## src/rtl/pipeline_hazard_ctrl_if.sv

```systemverilog
// Hazard-control bundle between the 5-stage datapath and pipeline_hazard_ctrl.
// The master modport is the controller side; the slave modport is the datapath side.
interface pipeline_hazard_ctrl_if #(
  parameter int ADDR_W = 5
);
  logic [ADDR_W-1:0] Rs1D;
  logic [ADDR_W-1:0] Rs2D;
  logic [ADDR_W-1:0] Rs1E;
  logic [ADDR_W-1:0] Rs2E;
  logic [ADDR_W-1:0] RdE;
  logic [ADDR_W-1:0] RdM;
  logic [ADDR_W-1:0] RdW;
  logic              RegWriteM;
  logic              RegWriteW;
  logic              LoadE;
  logic              PCSrcE;
  logic              MdReqE;
  logic              MdDone;
  logic              DMemReadyM;
  logic              StallF;
  logic              StallD;
  logic              StallE;
  logic              StallM;
  logic              FlushD;
  logic              FlushE;
  logic              FlushM;
  logic              FlushW;
  logic [1:0]        ForwardAE;
  logic [1:0]        ForwardBE;
  logic              MdStart;
  logic              MdResultSelE;

  modport master (
    input  Rs1D, Rs2D, Rs1E, Rs2E, RdE, RdM, RdW,
    input  RegWriteM, RegWriteW, LoadE, PCSrcE, MdReqE, MdDone, DMemReadyM,
    output StallF, StallD, StallE, StallM,
    output FlushD, FlushE, FlushM, FlushW,
    output ForwardAE, ForwardBE, MdStart, MdResultSelE
  );

  modport slave (
    output Rs1D, Rs2D, Rs1E, Rs2E, RdE, RdM, RdW,
    output RegWriteM, RegWriteW, LoadE, PCSrcE, MdReqE, MdDone, DMemReadyM,
    input  StallF, StallD, StallE, StallM,
    input  FlushD, FlushE, FlushM, FlushW,
    input  ForwardAE, ForwardBE, MdStart, MdResultSelE
  );
endinterface

```

## src/rtl/pipeline_hazard_ctrl.sv

```systemverilog
// Stall/flush/forward controller with mul/div sequencing FSM for the 5-stage pipeline.
// Define HAZARD_PERF_EN to add the StallCycles/FlushCount performance counters.
module pipeline_hazard_ctrl_chk (
  input logic clk,
  input logic reset,
  input logic PCSrcE,
  input logic MdReqE
);
  // A mul/div instruction is never a branch, so both cannot be in E together.
  a_no_redirect_md: assert property (@(posedge clk) disable iff (reset) !(PCSrcE && MdReqE))
    else $error("pipeline_hazard_ctrl: PCSrcE and MdReqE high together");
endmodule

module pipeline_hazard_ctrl #(
  parameter int ADDR_W = 5,
  parameter int PERF_W = 32
) (
  input  logic                  clk,
  input  logic                  reset,
  pipeline_hazard_ctrl_if.master hz
`ifdef HAZARD_PERF_EN
  ,
  output logic [PERF_W-1:0]     StallCycles,
  output logic [PERF_W-1:0]     FlushCount
`endif
);

  typedef enum logic [1:0] {
    IDLE = 2'd0,
    BUSY = 2'd1,
    HOLD = 2'd2
  } md_state_e;

  localparam logic [ADDR_W-1:0] ZERO_REG = '0;

  if (ADDR_W < 1 || PERF_W < 1) begin : g_param_check
    $error("pipeline_hazard_ctrl: ADDR_W and PERF_W must be positive");
  end

  md_state_e state_q, state_d;

  logic       mem_stall_s;
  logic       lw_stall_s;
  logic       md_stall_s;
  logic       md_start_s;
  logic       md_sel_s;
  logic       stall_fd_s;
  logic       flush_e_s;
  logic [1:0] fwd_a_s;
  logic [1:0] fwd_b_s;

  // Register x0 is never forwarded; the M stage holds the younger result and wins.
  function automatic logic [1:0] fwd_sel(
    input logic [ADDR_W-1:0] rs,
    input logic              we_m,
    input logic [ADDR_W-1:0] rd_m,
    input logic              we_w,
    input logic [ADDR_W-1:0] rd_w
  );
    logic [1:0] sel;
    sel = 2'b00;
    if (we_m && (rd_m != ZERO_REG) && (rd_m == rs)) begin
      sel = 2'b10;
    end else if (we_w && (rd_w != ZERO_REG) && (rd_w == rs)) begin
      sel = 2'b01;
    end else begin
      sel = 2'b00;
    end
    return sel;
  endfunction

  always_comb begin
    mem_stall_s = ~hz.DMemReadyM;
    lw_stall_s  = hz.LoadE && (hz.RdE != ZERO_REG) &&
                  ((hz.RdE == hz.Rs1D) || (hz.RdE == hz.Rs2D)) && ~hz.PCSrcE;
    md_stall_s  = ((state_q == IDLE) && hz.MdReqE) || ((state_q == BUSY) && ~hz.MdDone);
    fwd_a_s     = fwd_sel(hz.Rs1E, hz.RegWriteM, hz.RdM, hz.RegWriteW, hz.RdW);
    fwd_b_s     = fwd_sel(hz.Rs2E, hz.RegWriteM, hz.RdM, hz.RegWriteW, hz.RdW);
    state_d     = state_q;
    md_start_s  = 1'b0;
    md_sel_s    = 1'b0;
    case (state_q)
      IDLE: begin
        if (hz.MdReqE && !mem_stall_s) begin
          state_d    = BUSY;
          md_start_s = 1'b1;
        end else begin
          state_d = IDLE;
        end
      end
      BUSY: begin
        // The result must be held in HOLD if M is waiting when the unit finishes.
        if (hz.MdDone) begin
          md_sel_s = 1'b1;
          state_d  = mem_stall_s ? HOLD : IDLE;
        end else begin
          state_d = BUSY;
        end
      end
      HOLD: begin
        md_sel_s = 1'b1;
        state_d  = mem_stall_s ? HOLD : IDLE;
      end
      default: begin
        state_d = IDLE;
      end
    endcase
  end

  always_ff @(posedge clk) begin
    if (reset) begin
      state_q <= IDLE;
    end else begin
      state_q <= state_d;
    end
  end

  always_comb begin
    stall_fd_s      = 1'b0;
    flush_e_s       = 1'b0;
    hz.StallF       = 1'b0;
    hz.StallD       = 1'b0;
    hz.StallE       = 1'b0;
    hz.StallM       = 1'b0;
    hz.FlushD       = 1'b0;
    hz.FlushE       = 1'b0;
    hz.FlushM       = 1'b0;
    hz.FlushW       = 1'b0;
    hz.ForwardAE    = 2'b00;
    hz.ForwardBE    = 2'b00;
    hz.MdStart      = 1'b0;
    hz.MdResultSelE = 1'b0;
    if (reset) begin
      stall_fd_s = 1'b0;
      flush_e_s  = 1'b0;
    end else begin
      // A memory wait freezes F..M and defers redirect/bubbles until M can retire.
      stall_fd_s      = mem_stall_s | lw_stall_s | md_stall_s;
      flush_e_s       = (lw_stall_s | hz.PCSrcE) & ~mem_stall_s;
      hz.StallF       = stall_fd_s;
      hz.StallD       = stall_fd_s;
      hz.StallE       = mem_stall_s | md_stall_s;
      hz.StallM       = mem_stall_s;
      hz.FlushD       = hz.PCSrcE & ~mem_stall_s;
      hz.FlushE       = flush_e_s;
      hz.FlushM       = md_stall_s & ~mem_stall_s;
      hz.FlushW       = mem_stall_s;
      hz.ForwardAE    = fwd_a_s;
      hz.ForwardBE    = fwd_b_s;
      hz.MdStart      = md_start_s;
      hz.MdResultSelE = md_sel_s;
    end
  end

`ifdef HAZARD_PERF_EN
  logic [PERF_W-1:0] stall_cycles_q, stall_cycles_d;
  logic [PERF_W-1:0] flush_count_q,  flush_count_d;

  always_comb begin
    stall_cycles_d = stall_cycles_q;
    flush_count_d  = flush_count_q;
    if (stall_fd_s) begin
      stall_cycles_d = stall_cycles_q + {{(PERF_W-1){1'b0}}, 1'b1};
    end else begin
      stall_cycles_d = stall_cycles_q;
    end
    if (flush_e_s) begin
      flush_count_d = flush_count_q + {{(PERF_W-1){1'b0}}, 1'b1};
    end else begin
      flush_count_d = flush_count_q;
    end
  end

  always_ff @(posedge clk) begin
    if (reset) begin
      stall_cycles_q <= '0;
      flush_count_q  <= '0;
    end else begin
      stall_cycles_q <= stall_cycles_d;
      flush_count_q  <= flush_count_d;
    end
  end

  assign StallCycles = stall_cycles_q;
  assign FlushCount  = flush_count_q;
`endif

  pipeline_hazard_ctrl_chk u_chk (
    .clk    (clk),
    .reset  (reset),
    .PCSrcE (hz.PCSrcE),
    .MdReqE (hz.MdReqE)
  );

endmodule

```

## src/flat_wrapper.sv

```systemverilog
// flat-port wrapper written by rule: the top's interface ports become plain ports
module pipeline_hazard_ctrl_flat 
#(
  parameter int ADDR_W = 5,
  parameter int PERF_W = 32
)
  (clk, reset, hz_Rs1D, hz_Rs2D, hz_Rs1E, hz_Rs2E, hz_RdE, hz_RdM, hz_RdW, hz_RegWriteM, hz_RegWriteW, hz_LoadE, hz_PCSrcE, hz_MdReqE, hz_MdDone, hz_DMemReadyM, hz_StallF, hz_StallD, hz_StallE, hz_StallM, hz_FlushD, hz_FlushE, hz_FlushM, hz_FlushW, hz_ForwardAE, hz_ForwardBE, hz_MdStart, hz_MdResultSelE);
  pipeline_hazard_ctrl_if #(.ADDR_W(ADDR_W)) hz_i ();
  input  logic clk;
  input  logic reset;
  input wire logic [$bits(hz_i.Rs1D)-1:0] hz_Rs1D;
  input wire logic [$bits(hz_i.Rs2D)-1:0] hz_Rs2D;
  input wire logic [$bits(hz_i.Rs1E)-1:0] hz_Rs1E;
  input wire logic [$bits(hz_i.Rs2E)-1:0] hz_Rs2E;
  input wire logic [$bits(hz_i.RdE)-1:0] hz_RdE;
  input wire logic [$bits(hz_i.RdM)-1:0] hz_RdM;
  input wire logic [$bits(hz_i.RdW)-1:0] hz_RdW;
  input wire logic [$bits(hz_i.RegWriteM)-1:0] hz_RegWriteM;
  input wire logic [$bits(hz_i.RegWriteW)-1:0] hz_RegWriteW;
  input wire logic [$bits(hz_i.LoadE)-1:0] hz_LoadE;
  input wire logic [$bits(hz_i.PCSrcE)-1:0] hz_PCSrcE;
  input wire logic [$bits(hz_i.MdReqE)-1:0] hz_MdReqE;
  input wire logic [$bits(hz_i.MdDone)-1:0] hz_MdDone;
  input wire logic [$bits(hz_i.DMemReadyM)-1:0] hz_DMemReadyM;
  output wire logic [$bits(hz_i.StallF)-1:0] hz_StallF;
  output wire logic [$bits(hz_i.StallD)-1:0] hz_StallD;
  output wire logic [$bits(hz_i.StallE)-1:0] hz_StallE;
  output wire logic [$bits(hz_i.StallM)-1:0] hz_StallM;
  output wire logic [$bits(hz_i.FlushD)-1:0] hz_FlushD;
  output wire logic [$bits(hz_i.FlushE)-1:0] hz_FlushE;
  output wire logic [$bits(hz_i.FlushM)-1:0] hz_FlushM;
  output wire logic [$bits(hz_i.FlushW)-1:0] hz_FlushW;
  output wire logic [$bits(hz_i.ForwardAE)-1:0] hz_ForwardAE;
  output wire logic [$bits(hz_i.ForwardBE)-1:0] hz_ForwardBE;
  output wire logic [$bits(hz_i.MdStart)-1:0] hz_MdStart;
  output wire logic [$bits(hz_i.MdResultSelE)-1:0] hz_MdResultSelE;
  assign hz_i.Rs1D = hz_Rs1D;
  assign hz_i.Rs2D = hz_Rs2D;
  assign hz_i.Rs1E = hz_Rs1E;
  assign hz_i.Rs2E = hz_Rs2E;
  assign hz_i.RdE = hz_RdE;
  assign hz_i.RdM = hz_RdM;
  assign hz_i.RdW = hz_RdW;
  assign hz_i.RegWriteM = hz_RegWriteM;
  assign hz_i.RegWriteW = hz_RegWriteW;
  assign hz_i.LoadE = hz_LoadE;
  assign hz_i.PCSrcE = hz_PCSrcE;
  assign hz_i.MdReqE = hz_MdReqE;
  assign hz_i.MdDone = hz_MdDone;
  assign hz_i.DMemReadyM = hz_DMemReadyM;
  assign hz_StallF = hz_i.StallF;
  assign hz_StallD = hz_i.StallD;
  assign hz_StallE = hz_i.StallE;
  assign hz_StallM = hz_i.StallM;
  assign hz_FlushD = hz_i.FlushD;
  assign hz_FlushE = hz_i.FlushE;
  assign hz_FlushM = hz_i.FlushM;
  assign hz_FlushW = hz_i.FlushW;
  assign hz_ForwardAE = hz_i.ForwardAE;
  assign hz_ForwardBE = hz_i.ForwardBE;
  assign hz_MdStart = hz_i.MdStart;
  assign hz_MdResultSelE = hz_i.MdResultSelE;
  pipeline_hazard_ctrl #(.ADDR_W(ADDR_W), .PERF_W(PERF_W)) u_core (.clk(clk), .reset(reset), .hz(hz_i));
endmodule
```

## config.mk

```make
export PLATFORM = ihp-sg13g2
export DESIGN_NAME = pipeline_hazard_ctrl_flat
export DESIGN_NICKNAME = d
export VERILOG_FILES = /design/src/rtl/pipeline_hazard_ctrl_if.sv /design/src/rtl/pipeline_hazard_ctrl.sv /design/src/flat_wrapper.sv
export SDC_FILE = /design/constraint.sdc
export NUM_CORES = 1
export LEC_CHECK = 0
export BUFFER_PORTS_ARGS = -buffer_cell sg13g2_buf_2
export CAP_MARGIN = 10
export CORE_AREA = 18 18 81 84
export CTS_CLUSTER_DIAMETER = 30
export CTS_CLUSTER_SIZE = 8
export DETAILED_ROUTE_END_ITERATION = 12
export DIE_AREA = 0 0 99 102
export PLACE_DENSITY = 0.68
export RECOVER_POWER = 25
export SLEW_MARGIN = 20
export SYNTH_ARGS = -nofsm -noshare
export SYNTH_HDL_FRONTEND = slang
export SYNTH_SLANG_ARGS = --single-unit
```

## constraint.sdc

```tcl
create_clock -name clk -period 1.1 [get_ports clk]
set_input_delay 0.22 -clock clk [delete_from_list [all_inputs] [get_ports clk]]
set_output_delay 0.22 -clock clk [all_outputs]
set_load 0.03 [all_outputs]
```

==> flow_results.org, run 1 <==
** Critical path
- Arrival time worst endpoint :: 1.00 ns
- Data on the critical path is required at its endpoint by 0.88 ns.
- Buffers & Inverters on Critical Path :: 2
- The critical path goes through buf_16 > or4_1 > o21ai_1 > nor4_2 > nor3_2 > buf_8.
- Of all nets on the critical path, the largest fanout is 2.
- The worst setup path is captured at a primary output.
- STA classifies the critical path startpoint as an input pin.
- Type of the worst setup path :: in -> out
- The largest single stage delay on the critical path is 0.20 ns.
- The kind of cell with the highest combined delay along the critical path is simple AND/OR/NAND/NOR gates.
- Slowest library cell on the worst path :: or4_1

** STA
- Setup Viol. Count Final :: 6
- Achievable frequency :: 0.823 GHz
- Subtracting the final worst setup slack from the clock period gives 1.22 ns.
- Ratio of final minimum period to clock period :: 110%
- For the pin with the worst max-slew slack, the measured transition is 0.200 ns.
- The max-slew violation count came to 0.
- The count of endpoints failing hold in the final timing report is 0.
- Number of max-fanout violations in the final report :: 0
- Final clock skew :: 0.000796 ns
- Setup repair after global routing could not meet its margin everywhere.
- Final worst-path setup slack :: -0.115 ns
- The worst pin sits at a relative slew slack of 92.0%.

** Power and ir drop
- Combinational logic is responsible for 59.4% of the overall power.
- The worst-case IR drop observed on VDD is 0.00429 V.
- Design Power :: 0.000452 W
- The share of total power dissipated in sequential elements is 23.0%.
- The analysis attributes to net switching a power of 0.000143 W.
- PwrDens :: 226 nW/um^2
- Net switching is 31.6% of the power.
- Cell internal power was estimated by the tool at 0.000309 W.
- Of the total power, the clock network draws 17.6%.
- Summed over all cells, the static leakage comes to 143 nW.

** Floorplanning
- Height of the chip :: 102 um
- For this floorplan the total number of well-tap instances is 0.
- The die covers 10100 um^2.
- The total area inside the core boundary comes to 4010 um^2.
- Row generation in the floorplan step produced 17 rows.
- Die Width :: 99 um
- Ports placed on the boundary :: 58
- For this configuration, the core starts out at a cell density of 25.2%.

** Drt
- Dividing the detail-routed via count by the number of cells gives 5.11.
- Metal2 wire length :: 2510 um
- Detail Route Metal4 WL :: 80 um
- Dividing the detail-routed wire length by the instance count gives 26.4 um.
- The final layout contains routed wiring with a total length of 4200 um.
- Across all layers, the routed design uses 813 vias.
- Number of design rule violations left after detail routing :: 0
- In this run the remaining antenna-violating nets after routing total 0.
- Detailed Route Iter0 Violations :: 39
- Summed over all nets, wire length on Metal3 after detailed routing comes to 1610 um.
- Total iterations of the first detailed-routing run :: 4

** Job
- Number of maximum-capacitance violations :: 0

** Yosys
- Synthesized area :: 1010 um^2
- The most used flip-flop cell after synthesis is dfrbpq_1.
- Number of synthesized register bits :: 2
- Synthesis Warnings :: 1
- The cell count after synthesis came out at 83.
- Avg Synthesized Cell Area :: 12.2 um^2
- Register area share after synthesis :: 9.68%
- The synthesized netlist contains 21 unique library cells.

** GRT
- Largest net degree at the start of global routing :: 8
- Via count of the first global-routing pass :: 878
- GR Util All Layers :: 5.99%
- The first global-routing pass estimated 6360 um of wire.
- Total gr overflow :: 0
- Antenna violations before repair :: 0

** Status
- The run finished, with violations left.
- Violations in the final reports :: setup timing

** Clock tree
- The tree built by TritonCTS fans out to 2 sinks.
- Clock buffer count from CTS :: 3
- Total number of H-tree levels :: 1
- Buffers inserted to repair hold after CTS numbered 0.
- The cell sitting at the root of the clock tree is a buf_2.
- Clk slew on worst S/H paths :: 0.02 ns
- TritonCTS built the clock tree.
- Clock latency at the later pin of the worst-skew pair :: 0.13 ns
- No sink is reached through more buffers than the 2 on the longest clock path.

** Finish
- Register ranked first by flip-flop count :: u_core.state_q
- 0 antenna diodes ended up in the layout.
- After filler insertion, the fill cell instance count of the layout stands at 249.
- The largest registers in the layout are u_core.state_q x2.
- The register with the most flip-flops in the layout has 2 of them.
- Measured on the finished design, the core utilization comes to 50.0%.
- Layout cell share with drive strength beyond 1 :: 43.4%
- At the end of the flow, the number of nets in the layout was 205.
- Compared with the post-synthesis result, the final layout area differs by 98.0%.

** Place
- Input/output buffers :: 57
- At the end of routability-driven placement, the weighted congestion stood at 0.596.
- DP Wirelength :: 3420 um
- Place WS :: -0.119 ns

** Min path
- Worst hold path class :: in -> reg
-- path summary, 6_finish.rpt --
check | cells past startpoint | start | slack (ns) | to
hold reg to reg | 2 | u_core.state_q[1] | 0.36 | u_core.state_q[0]
setup reg to reg | 3 | u_core.state_q[1] | 0.47 | u_core.state_q[1]
setup / recovery | 6 | hz_RdM[2] | -0.12 | hz_ForwardBE[0]
hold / removal | 2 | hz_DMemReadyM | 0.25 | u_core.state_q[1]
-- what timing repair did --
item,CTS,global route
pin swaps,13,10
setup endpoints to repair,7,8
setup buffers,1,1
gates resized for setup,13,12
endpoints found under the hold margin,0,0
-- cells in the final DEF (no fill, tap or decap), drive strengths merged --
cell / n
nand2b: 4
a21oi: 2
nor3: 7
a21o: 2
nor2: 4
nor4: 2
xor2: 20
or2: 2
nand2: 1
inv: 2
nand3: 4
or4: 3
a22oi: 1
nand3b: 2
buf: 78
or3: 1
dfrbpq: 2
nor2b: 5
xnor2: 10
tiehi: 2
o21ai: 5
-- cells by family (layout without fill, tap and decap cells) --
kind of cell    after synthesis  count (layout)  synth area share [%]
buf+inv                       5              80                  3.23
simple gates                 35              35                  33.5
other cells                   1               2                 0.717
compound gates               10              10                  9.85
xor+xnor                     30              30                  43.0
flops                         2               2                  9.68
-- cells in the mapped netlist (all sizes together) (2+ instances only) --
master / n / area (um^2)
nor2: 4 / 29.0
xnor2: 10 / 145
a21oi: 2 / 18.1
dfrbpq: 2 / 98.0
buf: 3 / 21.8
nor3: 7 / 63.5
nor2b: 5 / 45.4
xor2: 20 / 290
nand2b: 4 / 36.3
nand3b: 2 / 25.4
or4: 3 / 43.5
or2: 2 / 18.1
o21ai: 5 / 45.4
nand3: 4 / 36.3
inv: 2 / 10.9
a21o: 2 / 25.4
nor4: 2 / 21.8
-- per-layer routing --
layer   global-route usage [%]  vias up  share of wire (%)
Metal5                       0        -                  0
Metal2                    16.6      357                 60
Metal3                    8.21       21                 38
Metal1                       -      435                  -
Metal4                       0        0                1.9
-- area by class of cell --
cell class	instances	area [um^2]	area share, %
Clock buffer	3	27.2	1.36
Inverter	2	10.9	0.543
Multi-Input combinational cell	75	929	46.3
Sequential cell	2	99.8	4.98
Tie cell	2	14.5	0.724
Timing Repair Buffer	75	924	46.1
-- power groups by stage --
stage          combinational (W)  clock [W]  sequential, W
2_1_floorplan           0.000106          0       0.000104
3_3_place_gp            0.000212          0       0.000104
3_5_place_dp            0.000218          0       0.000104
4_1_cts                 0.000245  0.0000807       0.000103
5_1_grt                 0.000290  0.0000846       0.000104
6_report                0.000268  0.0000795       0.000104
-- through the flow --
step                TNS (ns)  hold slack, ns  area (um^2)  cells
floorplan             -0.135           0.273         1040     84
finish                -0.456           0.245         2000    159
detailed placement    -0.493           0.354         1650    154
global route          -0.761           0.258         2000    159
CTS                   -0.389           0.250         1880    158
global placement      -0.376           0.335         1650    154
No activity file was read; power rests on OpenSTA's default activity.
==> run 2, diff against run 1 <==
==> constraint.sdc (replaced) <==
create_clock -name clk -period 1.2 [get_ports clk]
set_input_delay 0.24 -clock clk [delete_from_list [all_inputs] [get_ports clk]]
set_output_delay 0.24 -clock clk [all_outputs]
set_load 0.03 [all_outputs]
==> flow_results.org, run 2 (synthesized netlist as in run 1, its figures left out) <==
** STA
- The count of endpoints failing hold in the final timing report was 0.
- On the final layout, the worst clock skew is 0.000389 ns.
- Setup repair after global routing could not meet its margin everywhere.
- Achievable frequency :: 0.817 GHz
- For the pin with the worst max-slew slack, the measured transition is 0.167 ns.
- The max-slew violation count is 0.
- Final critical path time including I/O delays and setup :: 1.22 ns
- Number of max-fanout violations in the final report :: 0
- Setup Viol. Count Final :: 3
- Final worst-path setup slack :: -0.0244 ns
- Summed over all failing endpoints, the final setup total negative slack is -0.0561 ns.
- Dividing the final minimum period by the clock period gives 102%.
- Measured against its own limit, the worst slew margin works out to 93.3%.

** Clock tree
- Total number of H-tree levels :: 1
- CTS tree :: built
- Clock tree synthesis selected as its root buffer the cell buf_2.
- At the later pin of the worst-skew pair, clock insertion delay measures 0.13 ns.
- Buffers inserted during clock tree synthesis total 3.
- Clock tree sinks :: 2
- Buffers inserted to repair hold after CTS numbered 0.
- Clk slew on worst S/H paths :: 0.02 ns
- The longest clock path from root to sink contains 2 buffers.

** Floorplanning
- The initial utilization of the core area, before any placement, comes to 25.2%.
- Area of the placeable core :: 4010 um^2
- Measured along the x axis, the die boundary spans 99 um.
- In this run the vertical extent of the chip is 102 um.
- TAP cells :: 0
- The die covers 10100 um^2.
- After floorplanning, the core was divided into 17 placement rows.
- Ports placed on the boundary :: 58

** Finish
- Most frequent cells in the layout :: buf_2, xor2_1, buf_8
- Area growth from synthesis to final layout :: 92.7%
- # diodes :: 0
- Cells fill 48.6% of the core in the end.
- In the final layout, the share of cells above drive strength 1 is 45.9%.
- Max FFs per register :: 2
- Ranked by flip-flop count, first place goes to u_core.state_q.
- Largest regs :: u_core.state_q x2
- Final #Nets :: 194
- Leaving out fill and tap cells, the most frequent cell in the layout is buf_2.
- Summing all non-filler instances in the final layout gives an area of 1950 um^2.

** Drt
- The routed layout has 786 vias.
- In the routed layout, each cell is associated on average with a via count of 5.31.
- Detail Route Metal4 WL :: 175 um
- DR WL/cell :: 27.6 um
- Number of design rule violations left after detail routing :: 0
- In this run the remaining antenna-violating nets after routing total 0.
- In this run, the number of DRC markers left after iteration 0 of detailed routing was 55.
- Aggregate routed wire length :: 4080 um
- The routed design uses 1570 um of Metal3 wire.
- Metal2 wire length :: 2340 um
- Total iterations of the first detailed-routing run :: 4

** GRT
- Entering global routing, the biggest net connects 8 pins.
- Global routing finished with a remaining overflow of 0.
- The number of global-route vias before repair was 868.
- Across every metal layer, demand over resource in global routing totals 5.57%.
- Global-route wire length before repair :: 5970 um
- Antenna violations before repair :: 0

** Min path
- In this run the most critical hold path is launched from hz_DMemReadyM.
- Worst hold path endpoint :: u_core.state_q[1]
- Number of instances on the worst hold path :: 2
- The min-delay analysis places its worst path in the category in -> reg.

** Place
- Place WS :: -0.0658 ns
- Buffers placed on the I/O ports in this run total 57.
- DP Wirelength :: 3330 um
- Cell area after placement :: 1540 um^2
- Final estimated routing congestion in global placement :: 0.582

** Critical path
- Worst setup slack for register-to-register paths :: 0.55 ns
- Arrival time worst endpoint :: 0.98 ns
- The critical path in this run is classified as in -> out.
- The worst setup path is captured at a primary output.
- Highest net fanout along the worst path :: 2
- The most critical setup path has its startpoint at hz_Rs2E[0].
- Depth of the worst register-to-register path :: 3
- Data on the critical path is required at its endpoint by 0.96 ns.
- The worst register-to-register path ends at u_core.state_q[1].
- CP Launch Type :: input pin
- In this run the critical register-to-register path is launched from u_core.state_q[1].

** Power and ir drop
- Summed over all cells, the static leakage comes to 147 nW.
- In this run, the combinational gates consume 59.3% of the power.
- For this design the total switching power over the nets is 0.000128 W.
- Net switching is 31.2% of the power.
- Clk network pwr share :: 17.5%
- PwrDens :: 211 nW/um^2
- In this run, flip-flops and latches consume 23.2% of the power.
- Cell-internal power :: 0.000283 W
- The completed layout was analyzed and its total power is 0.000411 W.
- The worst-case IR drop observed on VDD is 0.00156 V.

** Status
- Violations in the final reports :: setup timing
- Run status :: finished, violations left

** Job
- Number of maximum-capacitance violations :: 0
## run 2: critical path, stage by stage
cell     delay (ns)
buf_8          0.06
xnor2_1        0.09
nand3_1        0.13
nor4_2         0.20
nor2b_2        0.16
buf_8          0.10
## run 2: cell type report
cell class / instances / area (um^2)
tie cells: 2 / 14.5
fillers: 244 / 2060
repair buffers: 64 / 873
inverters: 2 / 10.9
clock buffers: 3 / 27.2
multi-input cells: 75 / 925
flip-flops and latches: 2 / 99.8
## run 2: what timing repair did
item / CTS / global route
setup buffers: 1 / 2
setup endpoints to repair: 6 / 7
pin swaps: 9 / 12
resized for setup: 8 / 22
## run 2: how the worst max path moves through the flow
stage          slack, ns               to  cells past startpoint
2_1_floorplan      -0.07        hz_StallF                      5
3_3_place_gp       -0.02  hz_ForwardBE[0]                      6
3_5_place_dp       -0.07  hz_ForwardBE[0]                      6
4_1_cts            -0.06  hz_ForwardBE[0]                      6
5_1_grt            -0.08  hz_ForwardBE[0]                      7
6_report           -0.02  hz_ForwardBE[1]                      6
## run 2: per-stage QoR
| step | std cells | hold slack [ns] |
|---|---|---|
| after floorplan | 84 | 0.293 |
| after global placement | 142 | 0.334 |
| after detailed placement | 142 | 0.360 |
| after CTS | 146 | 0.268 |
| after global routing | 148 | 0.272 |
| final | 148 | 0.270 |
## run 2: metal layers
layer / GRT usage [%] / share of wire [%] / vias to the layer above
Metal4: 0.517 / 4.3 / 0
Metal2: 15.0 / 57 / 349
Metal3: 7.58 / 38 / 25
Metal5: 0 / 0 / -
Metal1: - / - / 412
## run 2: power groups by stage
stage / Clock [W] / Combinational [W] / Sequential [W]
after floorplan: 0 / 0.0000965 / 0.0000951
after global placement: 0 / 0.000184 / 0.0000952
after detailed placement: 0 / 0.000190 / 0.0000955
after CTS: 0.0000752 / 0.000208 / 0.0000948
after global routing: 0.0000820 / 0.000261 / 0.0000957
final: 0.0000720 / 0.000244 / 0.0000956
==> run 3, diff against run 2 <==
==> constraint.sdc (replaced) <==
create_clock -name clk -period 1.2 [get_ports clk]
set_input_delay 0.18 -clock clk [delete_from_list [all_inputs] [get_ports clk]]
set_output_delay 0.18 -clock clk [all_outputs]
set_load 0.03 [all_outputs]
==> flow_results.org, run 3 (synthesized netlist as in run 1, its figures left out) <==
** Status
- Run status :: complete, no violations

** Finish
- Fill cell total of the finished layout :: 290
- Max FFs per register :: 2
- The net count of the finished layout is 188.
- Layout cell share with drive strength beyond 1 :: 41.5%
- 0 antenna diodes ended up in the layout.
- Most frequent cells in the layout :: buf_2, xor2_1, xnor2_1
- Final design utilization :: 38.6%
- Area growth from synthesis to final layout :: 52.9%
- Largest regs :: u_core.state_q x2
- The library cell used most frequently in the layout, excluding fill and tap cells, is buf_2.
- Counting flops per register, the top entry is u_core.state_q.

** Drt
- Detail Route Metal4 WL :: 84 um
- Once detail routing completed, the nets flagged for antenna violations numbered 0.
- The first detailed-routing pass took 4 iterations.
- Metal3 WL :: 1490 um
- Summing over every cut layer, the via total after detailed routing is 725.
- The routed design has 3700 um of wire.
- The detailed router put a total of 2120 um of wire on Metal2.
- Routed vias/inst :: 5.11
- DR WL/cell :: 26.0 um
- For this run, design rule violations remaining after detail routing come to 0.
- The detailed router finished its first iteration with 57 violations.

** Critical path
- The worst register-to-register path has a depth of 3.
- For flop-to-flop paths, the worst setup slack is 0.56 ns.
- For the worst setup path, the data arrival time is 0.93 ns.
- Series of cell instances along the critical path :: buf_2 > xnor2_1 > nand3_1 > nor4_1 > nor2b_1 > buf_2
- In this run the worst path has a maximum fanout of 3.
- The worst setup path is launched from an input pin.
- Together, buffers and inverters on the worst path number 2.
- Grouping stages by cell kind, the critical path spends the most delay in simple AND/OR/NAND/NOR gates.
- The critical path is of the in -> out type.
- By instance count, the cell type seen most on the critical path is buf_2.
- Source of the worst register-to-register timing path :: u_core.state_q[1]
- The worst register-to-register path ends at u_core.state_q[1].
- For the worst setup path, the data required time is 1.02 ns.
- Among all stages on the critical path, the largest delay is contributed by nor4_1.
- The largest single stage delay on the critical path is 0.20 ns.
- STA classifies the critical path endpoint as a primary output.

** Clock tree
- Total number of H-tree levels :: 1
- In this run, post-CTS repair resized a total of 0 instances.
- Clock buffer count from CTS :: 3
- Clk slew on worst S/H paths :: 0.02 ns
- TritonCTS built the clock tree.
- Post-CTS timing repair inserted 0 buffers for setup.
- Bufs on Longest Clock Path :: 2
- The clock net in this run drives a total of 2 sinks.
- At the later pin of the worst-skew pair, clock insertion delay measures 0.13 ns.
- The cell sitting at the root of the clock tree is a buf_2.

** Floorplanning
- TAP cells :: 0
- Die Width :: 99 um
- The total area inside the core boundary comes to 4010 um^2.
- Once the floorplan was initialized, standard cells occupied 25.2% of the core.
- The die is 102 um tall.
- Standard-cell rows :: 17
- Die outline area :: 10100 um^2
- For this design the top-level I/O count stands at 58.

** STA
- Hold Worst Slack :: 0.205 ns
- Final clock skew :: 0.00141 ns
- At the pin with the least slew margin, the transition time is 0.189 ns.
- Max transition margin :: 92.4%
- The max-slew violation count was 0.
- Number of hold-slack violations in the final timing report :: 0
- Number of max-fanout violations in the final report :: 0
- Setup Viol. Count Final :: 0
- Static timing analysis puts the maximum clock frequency at 0.899 GHz.
- Setup repair after global routing could not meet its margin everywhere.
- Ratio of final minimum period to clock period :: 92.7%
- Final critical path time including I/O delays and setup :: 1.11 ns

** Power and ir drop
- Dividing total power by cell area gives a power density of 231 nW/um^2.
- Design Power :: 0.000358 W
- Leakage component of the power :: 157 nW
- IR analysis of the VDD net gives a maximum drop of 0.000836 V.

** GRT
- Global-route wire length before repair :: 5670 um
- Antenna violations before repair :: 0
- The number of global-route vias before repair came to 824.
- Global routing used 5.36% of the available tracks.
- Largest net degree at the start of global routing :: 8
- After global routing the overflow that remains totals 0.

** Place
- Input/output buffers :: 57
- The wire-length estimate of the detail-placed layout is 3350 um.
- Final estimated routing congestion in global placement :: 0.600

** Job
- Across the run, the number of max-cap violations was 0.

** Min path
- Number of instances on the worst hold path :: 2
- The worst hold path terminates at u_core.state_q[1].
- Worst hold path class :: in -> reg
- Worst Min Path Start :: hz_DMemReadyM
[run 3: cell types whose count changed in the layout (fill, tap and decap cells not counted), sizes merged]
cell,previous run,this run
buf,67,61
[run 3: how the worst max path moves through the flow]
stage | startpoint | endpoint | slack, ns | cells past startpoint
CTS | hz_RdM[3] | hz_ForwardBE[1] | 0.1 | 6
global route | hz_RdM[0] | hz_ForwardAE[1] | -0.001 | 6
floorplan | hz_RdE[1] | hz_StallF | 0.03 | 5
finish | hz_RdM[4] | hz_ForwardBE[1] | 0.09 | 6
detailed placement | hz_RdM[4] | hz_ForwardBE[0] | 0.1 | 6
global placement | hz_RdE[0] | hz_StallD | 0.12 | 6
[run 3: routing by layer]
metal | vias to the layer above | part of all wire, % | GRT usage (%)
Metal3 | 12 | 40 | 7.36
Metal4 | 0 | 2.3 | 0.0470
Metal5 | - | 0 | 0
Metal1 | 396 | - | -
Metal2 | 317 | 57 | 14.8
[run 3: area by class of cell]
cell class / instances / area, um^2 / share of cell area (%)
inverters: 2 / 10.9 / 0.703
repair buffers: 58 / 523 / 33.8
flip-flops and latches: 2 / 98.0 / 6.33
clock buffers: 3 / 27.2 / 1.76
multi-input cells: 75 / 875 / 56.5
tie cells: 2 / 14.5 / 0.938
[run 3: repair_timing]
action                                  4_1_cts  5_1_grt
endpoints found under the setup margin        0        1
hold endpoints to repair                      0        0
hold buffers                                  0        0
[run 3: power by group]
part | internal, W | switching [W]
sequential | 0.0000933 | 0.00000138
clock | 0.0000485 | 0.0000262
combinational | 0.0000957 | 0.0000926
total | 0.000237 | 0.000120
[run 3: stage by stage]
step	TNS (ns)	cells	setup slack, ns	cell area [um^2]
CTS	0	142	0.0957	1550
detailed placement	0	139	0.0964	1520
floorplan	0	84	0.0258	1020
finish	0	142	0.0873	1550
global route	-0.00112	142	-0.00112	1550
global placement	0	139	0.116	1520
